### config.mk
export PLATFORM = asap7
export DESIGN_NAME = i281_dmem_preload
export DESIGN_NICKNAME = d
export VERILOG_FILES = /design/src/rtl/i281_dmem_preload.sv
export SDC_FILE = /design/constraint.sdc
export NUM_CORES = 1
export LEC_CHECK = 0
export BUFFER_PORTS_ARGS = -buffer_cell BUFx2_ASAP7_75t_R
export CORE_ASPECT_RATIO = 1.75
export CORE_MARGIN = 2
export CORE_UTILIZATION = 58
export CORNER = BC
export CTS_CLUSTER_DIAMETER = 10
export CTS_CLUSTER_SIZE = 20
export DETAILED_ROUTE_END_ITERATION = 10
export PLACE_DENSITY = 0.94
export RECOVER_POWER = 100
export REMOVE_ABC_BUFFERS = 1
export SYNTH_ARGS = -nofsm -noshare
export SYNTH_HDL_FRONTEND = slang
export SYNTH_SLANG_ARGS = --single-unit
export TNS_END_PERCENT = 20
### constraint.sdc
# times in ps, capacitances in fF
create_clock -name clock -period 430 [get_ports clock]
set_input_delay 21.5 -clock clock [delete_from_list [all_inputs] [get_ports clock]]
set_output_delay 21.5 -clock clock [all_outputs]
set_load 2 [all_outputs]
### src/rtl/i281_dmem_preload.sv
// ============================================================================
// Module   : i281_dmem_preload
// Purpose  : i281 data memory with preset reset images, two async read ports,
//            one sync CPU write port and a streaming full-array loader.
// Revision : 1.0 - initial release
// ============================================================================
`default_nettype none

module i281_dmem_preload #(
    parameter  int WIDTH = 8,
    parameter  int DEPTH = 16,
    parameter  int IMAGE = 1,
    localparam int AW    = $clog2(DEPTH)
) (
    input  logic                   clock,
    input  logic                   reset,
    input  logic [AW-1:0]          rd_addr_a,
    output logic [WIDTH-1:0]       rd_data_a,
    input  logic [AW-1:0]          rd_addr_b,
    output logic [WIDTH-1:0]       rd_data_b,
    input  logic                   wr_en,
    input  logic [AW-1:0]          wr_addr,
    input  logic [WIDTH-1:0]       wr_data,
    input  logic                   ld_start,
    input  logic                   ld_valid,
    input  logic [WIDTH-1:0]       ld_data,
    output logic                   ld_ready,
    output logic                   ld_busy,
    output logic                   ld_done,
    output logic [AW:0]            ld_count,
    output logic [DEPTH*WIDTH-1:0] mem_flat
);

    localparam logic [AW-1:0] C_LAST_PTR = AW'(DEPTH - 1);
    localparam logic [AW:0]   C_CNT_MAX  = (AW + 1)'(DEPTH);

    typedef enum logic [1:0] {
        S_IDLE = 2'd0,
        S_LOAD = 2'd1,
        S_DONE = 2'd2
    } state_t;

    state_t            state_q, state_d;
    logic [AW-1:0]     ptr_q, ptr_d;
    logic [AW:0]       ld_count_q, ld_count_d;
    logic [WIDTH-1:0]  mem_q [DEPTH];
    logic [WIDTH-1:0]  mem_d [DEPTH];

    // Preset program data; indices past DEPTH are never requested, so
    // oversize entries drop out naturally on small memories.
    function automatic logic [WIDTH-1:0] image_word(input int idx);
        int v;
        v = 0;
        case (IMAGE)
            1: case (idx)
                0: v = 7;  1: v = 6;  2: v = 5;  3: v = 4;  4: v = 3;
                default: v = 0;
            endcase
            2: case (idx)
                0: v = 5;  1: v = 2;  2: v = 7;  3: v = 3;  4: v = 6;
                5: v = 1;  8: v = 8;  9: v = 6;
                default: v = 0;
            endcase
            3: case (idx)
                0: v = 1;  1: v = 2;  2: v = 4;  3: v = 5;  4: v = 7;
                5: v = 8;  6: v = 9;  9: v = 6;  11: v = 5;
                default: v = 0;
            endcase
            default: v = 0;
        endcase
        return WIDTH'(v);
    endfunction

    always_comb begin
        state_d    = state_q;
        ptr_d      = ptr_q;
        ld_count_d = ld_count_q;
        mem_d      = mem_q;
        ld_ready   = 1'b0;
        ld_busy    = 1'b0;
        ld_done    = 1'b0;
        case (state_q)
            S_IDLE: begin
                // A CPU write coinciding with ld_start still commits.
                if (wr_en) begin
                    mem_d[wr_addr] = wr_data;
                end
                if (ld_start) begin
                    state_d    = S_LOAD;
                    ptr_d      = '0;
                    ld_count_d = '0;
                end
            end
            S_LOAD: begin
                ld_ready = 1'b1;
                ld_busy  = 1'b1;
                if (ld_valid) begin
                    mem_d[ptr_q] = ld_data;
                    ptr_d        = ptr_q + AW'(1);
                    if (ld_count_q != C_CNT_MAX) begin
                        ld_count_d = ld_count_q + (AW + 1)'(1);
                    end
                    if (ptr_q == C_LAST_PTR) begin
                        state_d = S_DONE;
                    end
                end
            end
            S_DONE: begin
                ld_busy = 1'b1;
                ld_done = 1'b1;
                state_d = S_IDLE;
            end
            default: begin
                state_d = S_IDLE;
            end
        endcase
    end

    always_ff @(posedge clock or posedge reset) begin
        if (reset) begin
            state_q    <= S_IDLE;
            ptr_q      <= '0;
            ld_count_q <= '0;
            for (int i = 0; i < DEPTH; i++) begin
                mem_q[i] <= image_word(i);
            end
        end else begin
            state_q    <= state_d;
            ptr_q      <= ptr_d;
            ld_count_q <= ld_count_d;
            mem_q      <= mem_d;
        end
    end

    assign rd_data_a = mem_q[rd_addr_a];
    assign rd_data_b = mem_q[rd_addr_b];
    assign ld_count  = ld_count_q;

    generate
        for (genvar i = 0; i < DEPTH; i++) begin : g_flat
            assign mem_flat[i*WIDTH +: WIDTH] = mem_q[i];
        end
    endgenerate

endmodule

`default_nettype wire

==> impl_metrics.py, run 1 <==
metrics = {
    "setup_path": {
        "crit_start": "state_q[1]$_DFFE_PP0P_",
        "arrival_ps": 395,
        "critPathKind": "reg -> reg",
        "reg2reg_depth": 5,
        "endpoint": "mem_flat[25]$_DFFE_PP0P_",
        "critPathCaptureType": "flop",
        "crit_path_max_fanout": 45,
        "critPathRequiredTime_ps": 480,
        "crit_slowest_cell": "NOR2x1",
        "r2r-start": "state_q[1]$_DFFE_PP0P_",
        "crit_chain": "INVx1, NOR2x1, BUFx2, OAI21x1, AO22x1",
        "max_stage_delay_ps": 95,
        "rrSetupSlack_ps": 84,
        "r2r_end": "mem_flat[25]$_DFFE_PP0P_",
        "start_kind": "flop",
    },
    "timing": {
        "fmax_ghz": 2.89,
        "finalSetupViolations": 0,
        "min_period_over_period_pct": 80.4,
        "whs_ps": 3.14,
        "tns_ps": 0,
        "rsz0062_at_grt": "false",
        "min_period_ps": 346,
        "skew_ps": 4.77,
        "tightest_slew_ps": 541,
        "relSlewSlack_pct": -68.9,
        "final_hold_viol_count": 0,
        "slew_violations": 77,
    },
    "logic_synthesis": {
        "avgSynthCellArea_um2": 0.133,
        "yosys.area.top_type": "DFFASRHQNx1",
        "synth_commonest_cells": "AO22x1 (152), INVx1 (149), DFFASRHQNx1 (139)",
        "yosysMostFrequentCell": "AO22x1",
        "synth_top_area_share_pct": 36.4,
        "synthArstFlopShare_pct": 100,
        "synth-seq-cells": 139,
        "ys_warn_count": 1,
        "ys_seq_area_share_pct": 36.4,
        "synthFlopType": "DFFASRHQNx1",
        "syn_area_um2": 145,
        "synthCells": 1084,
        "ys_top_cells_by_area": "DFFASRHQNx1 (36%), AO22x1 (14%), OA211x2 (11%)",
        "ys_types": 34,
    },
    "pwr": {
        "p_leak_nw": 79.6,
        "p_switching_mw": 1.24,
        "switching_share_pct": 43.0,
        "seq_power_share_pct": 33.0,
        "ir_drop_v": 0.00466,
        "pwr-share-comb_pct": 50.1,
        "p_int_mw": 1.64,
        "pwr_density_cell_mw_per_mm2": 17200,
        "p_clk_share_pct": 16.9,
    },
    "floorplan": {
        "core-area_um2": 244,
        "die-area_um2": 397,
        "die_w_um": 15.9,
        "dieHeight_um": 24.9,
        "io_pins": 185,
        "num_rows": 76,
        "initial_utilization_pct": 59.3,
    },
    "run_status": {
        "violations": "capacitance limit, slew limit",
        "status": "finished with violations",
    },
    "placement": {
        "dp_hpwl_um": 3560,
        "place_congestion": 0.692,
        "numPortBuffers": 184,
    },
    "cts": {
        "ctsResizeCount": 0,
        "clk_latency_ps": 65,
        "clock_path_buffers": 2,
        "numCtsBuffers": 17,
        "path_clk_slew_ps": 12,
        "ctsHtreeMaxLevel": 4,
        "ctsHoldBuffers": 21,
        "cts_tree": "done",
        "postCtsSetupBuffers": 0,
        "cts.sinks": 139,
        "cts_root_buf": "BUFx4",
    },
    "global_routing": {
        "grt_max_degree": 82,
        "grt_pass1_wl_um": 6950,
        "grt_overflow_total": 0,
        "grt_pass1_vias": 11800,
        "grt_use_total_pct": 14.4,
    },
    "layout": {
        "area_growth_pct": 15.8,
        "fin_nets": 1383,
        "drive_gt1_share_pct": 31.5,
        "diodes": 0,
    },
    "hold_path": {
        "holdCritPathClass": "in -> reg",
    },
    "routing": {
        "wl_per_cell_um": 3.23,
        "ant_nets": 0,
        "wl_m2_um": 1070,
        "drt_first_pass_iters": 4,
        "drc": 0,
        "dr.first_iter.drc_count": 488,
        "m3_length_um": 2510,
        "wirelength_um": 4890,
        "viasPerCell": 9.15,
        "wl_m4_um": 957,
        "num_vias": 13900,
    },
    "flow_run": {
        "max_cap_viol_count": 1,
    },
}
[layer usage]
layer  part of all wire, %  track usage [%]
M7                    0.37            0.496
M6                   0.020           0.0157
M5                     6.8             5.73
M4                      20             6.29
M3                      51             31.2
M2                      22             26.4
[critical path: cells and delay by family, from the launching register on]
kind | cells | cell delay (ps)
flops | 1 | 76
compound gates | 2 | 50
simple gates | 1 | 95
buf+inv | 2 | 99
[how the worst min path moves through the flow]
stage,startpoint,endpoint,slack [ps],depth (start not counted)
global placement,ld_count[4]$_DFFE_PP0P_,ld_count[4]$_DFFE_PP0P_,42,1
global route,ld_start,ptr_q[2]$_DFFE_PP0P_,0.9,5
CTS,ld_start,ld_count[2]$_DFFE_PP0P_,1,5
finish,ld_start,ld_count[2]$_DFFE_PP0P_,3,5
detailed placement,ld_count[4]$_DFFE_PP0P_,ld_count[4]$_DFFE_PP0P_,44,1
floorplan,ld_data[0],mem_flat[120]$_DFFE_PP0P_,25,2
[cell type report]
| cell class | instances | area, µm² |
|---|---|---|
| Tie cell | 139 | 6.08 |
| Multi-Input combinational cell | 685 | 76.7 |
| Timing Repair Buffer | 217 | 16.1 |
| Clock inverter | 12 | 1.08 |
| Fill cell | 1174 | 76.2 |
| Inverter | 151 | 6.60 |
| Tap cell | 152 | 4.43 |
| Sequential cell | 139 | 52.7 |
| Clock buffer | 20 | 3.85 |
[flip-flops by register name, summed over array words and instances (netlist names)]
name      flops
mem_flat    128
state_q       2
ptr_q         4
ld_count      5
[logic make-up (layout without fill, tap and decap cells)]
logic type	after synthesis	count (layout)	share of synthesized area, %
compound gates	438	438	37.4
buf+inv	259	400	10.5
simple gates	245	245	15.4
flops	139	139	36.4
xor+xnor	2	2	0.222
other cells	1	139	0.0302
[power groups by stage]
stage          Sequential (mW)  Combinational, mW  Clock [mW]
2_1_floorplan            0.930              0.938           0
3_3_place_gp             0.950               1.40           0
3_5_place_dp             0.956               1.42           0
4_1_cts                  0.947               1.43       0.481
5_1_grt                  0.960               1.49       0.498
6_report                 0.952               1.44       0.485
[placed cells by master, fill, tap and decap left out, types with 2 or more instances in the layout]
master,n
AND2x2,18
AND3x1,24
AND3x2,2
AND4x1,12
AO21x1,8
AO22x1,152
AO32x1,91
AOI21x1,11
AOI221x1,8
BUFx10,16
BUFx2,213
BUFx6f,4
DFFASRHQNx1,139
INVx1,151
INVx3,3
INVx4,4
INVx5,5
NAND2x1,137
NOR2x1,8
OA211x2,131
OA21x2,6
OA33x2,16
OAI21x1,15
OR2x2,3
OR3x1,18
OR4x1,19
TIEHIx1,139
XNOR2x2,2
[stage by stage]
step / instance area, µm² / total power [mW] / instances / util (%) / setup WS [ps]
detailed placement: 161 / 2.37 / 1461 / 66.2 / 148
CTS: 168 / 2.86 / 1514 / 68.9 / 144
finish: 168 / 2.88 / 1515 / 68.7 / 84.4
global placement: 161 / 2.35 / 1461 / 66.2 / 156
floorplan: 142 / 1.87 / 1114 / - / 11.1
global route: 168 / 2.95 / 1515 / 68.7 / 74.7
(Power assumes the default switching activity.)
==> run 2: changes to the inputs <==
Settings changed: CORE_UTILIZATION 58 to 53, PLACE_DENSITY 0.94 to 0.91.
Clock period 430 ps to 305 ps, I/O delays scaled along.
==> run 2 against run 1 <==
  * The run still ends with capacitance limit, slew limit unresolved
  * Critical path depth is the same
  * Sequential power rose by 41%
  * Via count increased by 0.82%
  * Largest cell class unchanged
==> impl_metrics.py, run 2 (same netlist as run 1, synthesis figures left out) <==
metrics = {
    "routing": {
        "dr.first_iter.drc_count": 409,
        "drc": 0,
        "ant_nets": 0,
        "num_vias": 14000,
        "wl_m4_um": 1010,
        "wl_m2_um": 1100,
        "drt_first_pass_iters": 4,
        "wirelength_um": 5130,
        "viasPerCell": 9.05,
        "m3_length_um": 2580,
        "wl_per_cell_um": 3.32,
    },
    "pwr": {
        "seq_power_share_pct": 30.8,
        "ir_drop_v": 0.00754,
        "pwr_density_cell_mw_per_mm2": 25400,
        "p_clk_share_pct": 21.5,
        "p_switching_mw": 1.79,
        "p_leak_nw": 83.5,
        "pwr-share-comb_pct": 47.8,
        "switching_share_pct": 40.9,
        "power_mw": 4.37,
        "p_int_mw": 2.58,
    },
    "setup_path": {
        "endpoint": "mem_flat[23]$_DFFE_PP0P_",
        "r2r_end": "mem_flat[23]$_DFFE_PP0P_",
        "crit_start": "state_q[0]$_DFFE_PP0P_",
        "crit_cells": 5,
        "crit_path_max_fanout": 28,
        "crit_chain": "INVx1, AND4x1, AND3x1, OAI21x1, AO22x1",
        "max_stage_delay_ps": 83,
        "critPathKind": "reg -> reg",
        "critPathCaptureType": "flop",
        "start_kind": "flop",
        "reg2reg_depth": 5,
        "arrival_ps": 339,
        "rrSetupSlack_ps": 18,
        "r2r-start": "state_q[0]$_DFFE_PP0P_",
        "critical_path_buf_inv_count": 1,
        "critPathRequiredTime_ps": 357,
        "critPathTopFamily": "simple AND/OR/NAND/NOR gates",
        "crit_slowest_cell": "AND4x1",
    },
    "floorplan": {
        "die_w_um": 16.5,
        "num_rows": 80,
        "die-area_um2": 426,
        "io_pins": 185,
        "initial_utilization_pct": 53.9,
        "dieHeight_um": 25.9,
        "core-area_um2": 268,
    },
    "cts": {
        "clock_path_buffers": 2,
        "postCtsSetupBuffers": 0,
        "cts.sinks": 139,
        "path_clk_slew_ps": 9,
        "cts_root_buf": "BUFx8",
        "ctsHtreeMaxLevel": 4,
        "clk_latency_ps": 60,
        "numCtsBuffers": 17,
        "cts_tree": "done",
    },
    "run_status": {
        "status": "finished with violations",
        "violations": "capacitance limit, slew limit",
    },
    "flow_run": {
        "max_cap_viol_count": 1,
    },
    "global_routing": {
        "grt_use_total_pct": 14.1,
        "grt_pass1_wl_um": 7340,
        "grt_overflow_total": 0,
        "grt_pass1_vias": 12300,
        "grt_max_degree": 73,
    },
    "layout": {
        "largest_register_ffs": 128,
        "mostFrequentLayoutCells": "BUFx2 (229), AO22x1 (152), INVx1 (150)",
        "diodes": 0,
        "drive_gt1_share_pct": 32.5,
        "fin_nets": 1406,
        "area_growth_pct": 18.9,
        "final_common_cell": "BUFx2",
    },
    "timing": {
        "finalSetupViolations": 0,
        "final_hold_viol_count": 0,
        "slew_violations": 57,
        "skew_ps": 4.71,
        "min_period_ps": 287,
        "rsz0062_at_grt": "false",
        "relSlewSlack_pct": -31.1,
        "fmax_ghz": 3.48,
        "whs_ps": 2.32,
        "tightest_slew_ps": 420,
        "min_period_over_period_pct": 94.1,
    },
    "placement": {
        "numPortBuffers": 184,
        "place_congestion": 0.692,
        "dp_hpwl_um": 3720,
    },
    "hold_path": {
        "min_from": "ld_start",
        "holdCritPathClass": "in -> reg",
    },
}
==> run 2: per-stage QoR <==
step	TNS (ps)	worst slack [ps]	std cells	area (µm²)	util, %
final	0	18.0	1545	172	64.1
after global placement	0	71.8	1478	163	60.6
after CTS	0	45.2	1545	172	64.2
after global routing	0	16.2	1545	172	64.1
after floorplan	-12075	-114	1114	142	-
after detailed placement	0	67.5	1478	163	60.6
==> run 2: what timing repair did <==
action                    in CTS  in global routing
hold buffers                  36                  0
hold endpoints to repair      70                  0
gates resized for setup        0                  0
==> run 2: power groups by stage <==
stage          combinational [mW]  sequential (mW)  clock, mW
6_report                     2.09             1.34      0.939
5_1_grt                      2.16             1.36      0.959
4_1_cts                      2.08             1.34      0.935
3_5_place_dp                 2.02             1.35          0
3_3_place_gp                 2.00             1.35          0
2_1_floorplan                1.32             1.31          0
==> run 2: worst min path at each step <==
stage,endpoint,slack [ps],cells past startpoint
after floorplan,mem_flat[120]$_DFFE_PP0P_,18,2
final,ptr_q[2]$_DFFE_PP0P_,2,5
after global routing,ptr_q[2]$_DFFE_PP0P_,1,5
after global placement,ptr_q[2]$_DFFE_PP0P_,41,3
after detailed placement,ptr_q[2]$_DFFE_PP0P_,41,3
after CTS,ptr_q[2]$_DFFE_PP0P_,0.4,5
==> run 2: worst register-to-register path: stages, from the launching register on <==
cell and delay [ps]:
DFFASRHQNx1 60, INVx1 34, AND4x1 84, AND3x1 47, OAI21x1 24, AO22x1 31
==> run 2: cell type report <==
class | count | area [µm²]
multi-input cells | 685 | 76.6
inverters | 151 | 6.63
fillers | 1348 | 96.3
clock buffers | 27 | 6.71
flip-flops and latches | 139 | 52.7
clock inverters | 4 | 0.350
well taps | 160 | 4.67
repair buffers | 240 | 18.2
tie cells | 139 | 6.08
==> run 2: metal layers <==
layer / share of wire (%) / global-route usage, %
M4: 20 / 6.38
M7: 0.18 / 0.261
M6: 0.23 / 0.0146
M3: 50 / 30.2
M2: 21 / 25.5
M5: 8.2 / 6.58
==> run 3: changes to the inputs <==
Settings changed: MAX_ROUTING_LAYER from default to M5.
==> run 3 against run 2 <==
  * The flow now finishes without violations
  * Clock power increased by 5.4%
  * Fmax rose by 0.38%
  * Hold slack better by 3.4 ps
  * Non-clock buffer count rose by 10
  * Worst setup slack better by 1.1 ps
  * First-iteration DRC count rose by 24%
  * Utilization is 0.42 points higher
  * Critical path type unchanged
  * Largest cell class unchanged
  * Largest power group unchanged
==> impl_metrics.py, run 3 (same netlist as run 1, synthesis figures left out) <==
metrics = {
    "timing": {
        "min_period_over_period_pct": 93.7,
        "finalSetupViolations": 0,
        "final_hold_viol_count": 0,
        "fmax_ghz": 3.50,
        "skew_ps": 7.32,
        "rsz0062_at_grt": "false",
        "relSlewSlack_pct": 51.9,
        "tns_ps": 0,
        "min_period_ps": 286,
        "slew_violations": 0,
        "whs_ps": 5.71,
        "tightest_slew_ps": 154,
    },
    "setup_path": {
        "critPathCaptureType": "flop",
        "rrSetupSlack_ps": 19,
        "critPathRequiredTime_ps": 351,
        "r2r-start": "state_q[0]$_DFFE_PP0P_",
        "crit_top_cell": "BUFx2",
        "arrival_ps": 332,
        "start_kind": "flop",
        "crit_chain": "INVx4, NAND2x2, INVx1, AND3x1, AOI221x1, BUFx2, AOI21x1, BUFx2",
        "critical_path_buf_inv_count": 4,
        "max_stage_delay_ps": 65,
        "reg2reg_depth": 8,
        "crit_slowest_cell": "DFFASRHQNx1",
        "crit_path_max_fanout": 16,
        "critPathKind": "reg -> reg",
        "r2r_end": "mem_flat[126]$_DFFE_PP0P_",
        "critPathTopFamily": "buffers and inverters",
    },
    "cts": {
        "cts_tree": "done",
        "clock_path_buffers": 2,
        "ctsHoldBuffers": 44,
        "numCtsBuffers": 17,
        "ctsHtreeMaxLevel": 4,
        "cts.sinks": 139,
        "cts_root_buf": "BUFx8",
        "path_clk_slew_ps": 11,
        "ctsResizeCount": 0,
        "postCtsSetupBuffers": 0,
        "clk_latency_ps": 61,
    },
    "layout": {
        "area_growth_pct": 19.7,
        "diodes": 0,
        "stdcell_count": 1556,
        "final_common_cell": "BUFx2",
        "drive_gt1_share_pct": 33.1,
        "largest_register_ffs": 128,
        "mostFrequentLayoutCells": "BUFx2 (237), AO22x1 (152), INVx1 (150)",
        "fin_nets": 1416,
        "fill_cells": 1360,
    },
    "routing": {
        "dr.first_iter.drc_count": 508,
        "wl_per_cell_um": 3.33,
        "drc": 0,
        "m3_length_um": 2670,
        "wl_m4_um": 957,
        "num_vias": 14100,
        "drt_first_pass_iters": 4,
        "viasPerCell": 9.04,
        "wl_m2_um": 1180,
        "wirelength_um": 5180,
        "ant_nets": 0,
    },
    "hold_path": {
        "hold_depth": 5,
        "holdCritPathClass": "in -> reg",
        "min_from": "ld_valid",
        "min_to": "state_q[1]$_DFFE_PP0P_",
    },
    "floorplan": {
        "initial_utilization_pct": 53.9,
        "num_rows": 80,
        "core-area_um2": 268,
        "die-area_um2": 426,
        "dieHeight_um": 25.9,
        "die_w_um": 16.5,
        "io_pins": 185,
    },
    "global_routing": {
        "grt_max_degree": 55,
        "grt_pass1_vias": 12000,
        "grt_pass1_wl_um": 7370,
        "grt_overflow_total": 0,
        "grt_use_total_pct": 18.5,
    },
    "placement": {
        "dp_hpwl_um": 3750,
        "place_congestion": 0.791,
        "place_inst": 1480,
        "numPortBuffers": 184,
    },
    "pwr": {
        "p_leak_nw": 84.4,
        "ir_drop_v": 0.00783,
        "pwr_density_cell_mw_per_mm2": 25600,
        "power_mw": 4.43,
    },
    "run_status": {
        "status": "finished clean",
    },
    "flow_run": {
        "max_cap_viol_count": 0,
    },
}
==> run 3: cell types whose count changed in the layout (fill, tap and decap cells not counted), sizes merged <==
| cell | previous run | this run |
|---|---|---|
| INV | 155 | 158 |
| BUF | 267 | 275 |
==> run 3: final cells by class <==
class | count | area (µm²) | share of cell area, %
multi-input combinational | 685 | 76.7 | 44.3
inverter | 151 | 6.65 | 3.84
clock buffer | 25 | 6.94 | 4.01
tap | 160 | 4.67 | 2.70
tie | 139 | 6.08 | 3.51
sequential | 139 | 52.7 | 30.4
clock inverter | 7 | 0.583 | 0.337
timing repair buffer | 250 | 18.8 | 10.8
==> run 3: worst max path at each step <==
stage | startpoint | end | slack (ps) | cells after the start
global placement | state_q[0]$_DFFE_PP0P_ | mem_flat[23]$_DFFE_PP0P_ | 72 | 5
finish | state_q[0]$_DFFE_PP0P_ | mem_flat[126]$_DFFE_PP0P_ | 19 | 8
global route | state_q[0]$_DFFE_PP0P_ | mem_flat[126]$_DFFE_PP0P_ | 14 | 8
floorplan | state_q[1]$_DFFE_PP0P_ | mem_flat[41]$_DFFE_PP0P_ | -114 | 4
detailed placement | ptr_q[0]$_DFFE_PP0P_ | mem_flat[127]$_DFFE_PP0P_ | 69 | 5
CTS | state_q[0]$_DFFE_PP0P_ | mem_flat[127]$_DFFE_PP0P_ | 44 | 7
==> run 3: power by group <==
part           switching (mW)  total [mW]  internal (mW)
sequential              0.287        1.35           1.06
combinational            1.20        2.10          0.901
clock                   0.331       0.990          0.659
==> run 3: worst min-delay path: cells and delay by family <==
family / cells / cell delay (ps)
buffers and inverters: 3 / 34
AND/OR/NAND/NOR: 2 / 29
==> run 3: metrics by stage <==
step / utilization, % / setup WS [ps] / cell area (µm²)
3_3_place_gp: 60.7 / 72.0 / 163
6_report: 64.5 / 19.1 / 173
4_1_cts: 64.7 / 44.4 / 173
2_1_floorplan: - / -114 / 142
5_1_grt: 64.5 / 14.1 / 173
3_5_place_dp: 60.7 / 68.5 / 163
==> run 3: layer usage <==
layer,global-route usage [%],up-vias,part of all wire [%]
M7,-,-,0
M6,-,0,0
M5,5.93,0,7.4
M4,5.71,356,18
M3,31.3,1866,51
M2,25.9,7301,23
M1,-,4546,-
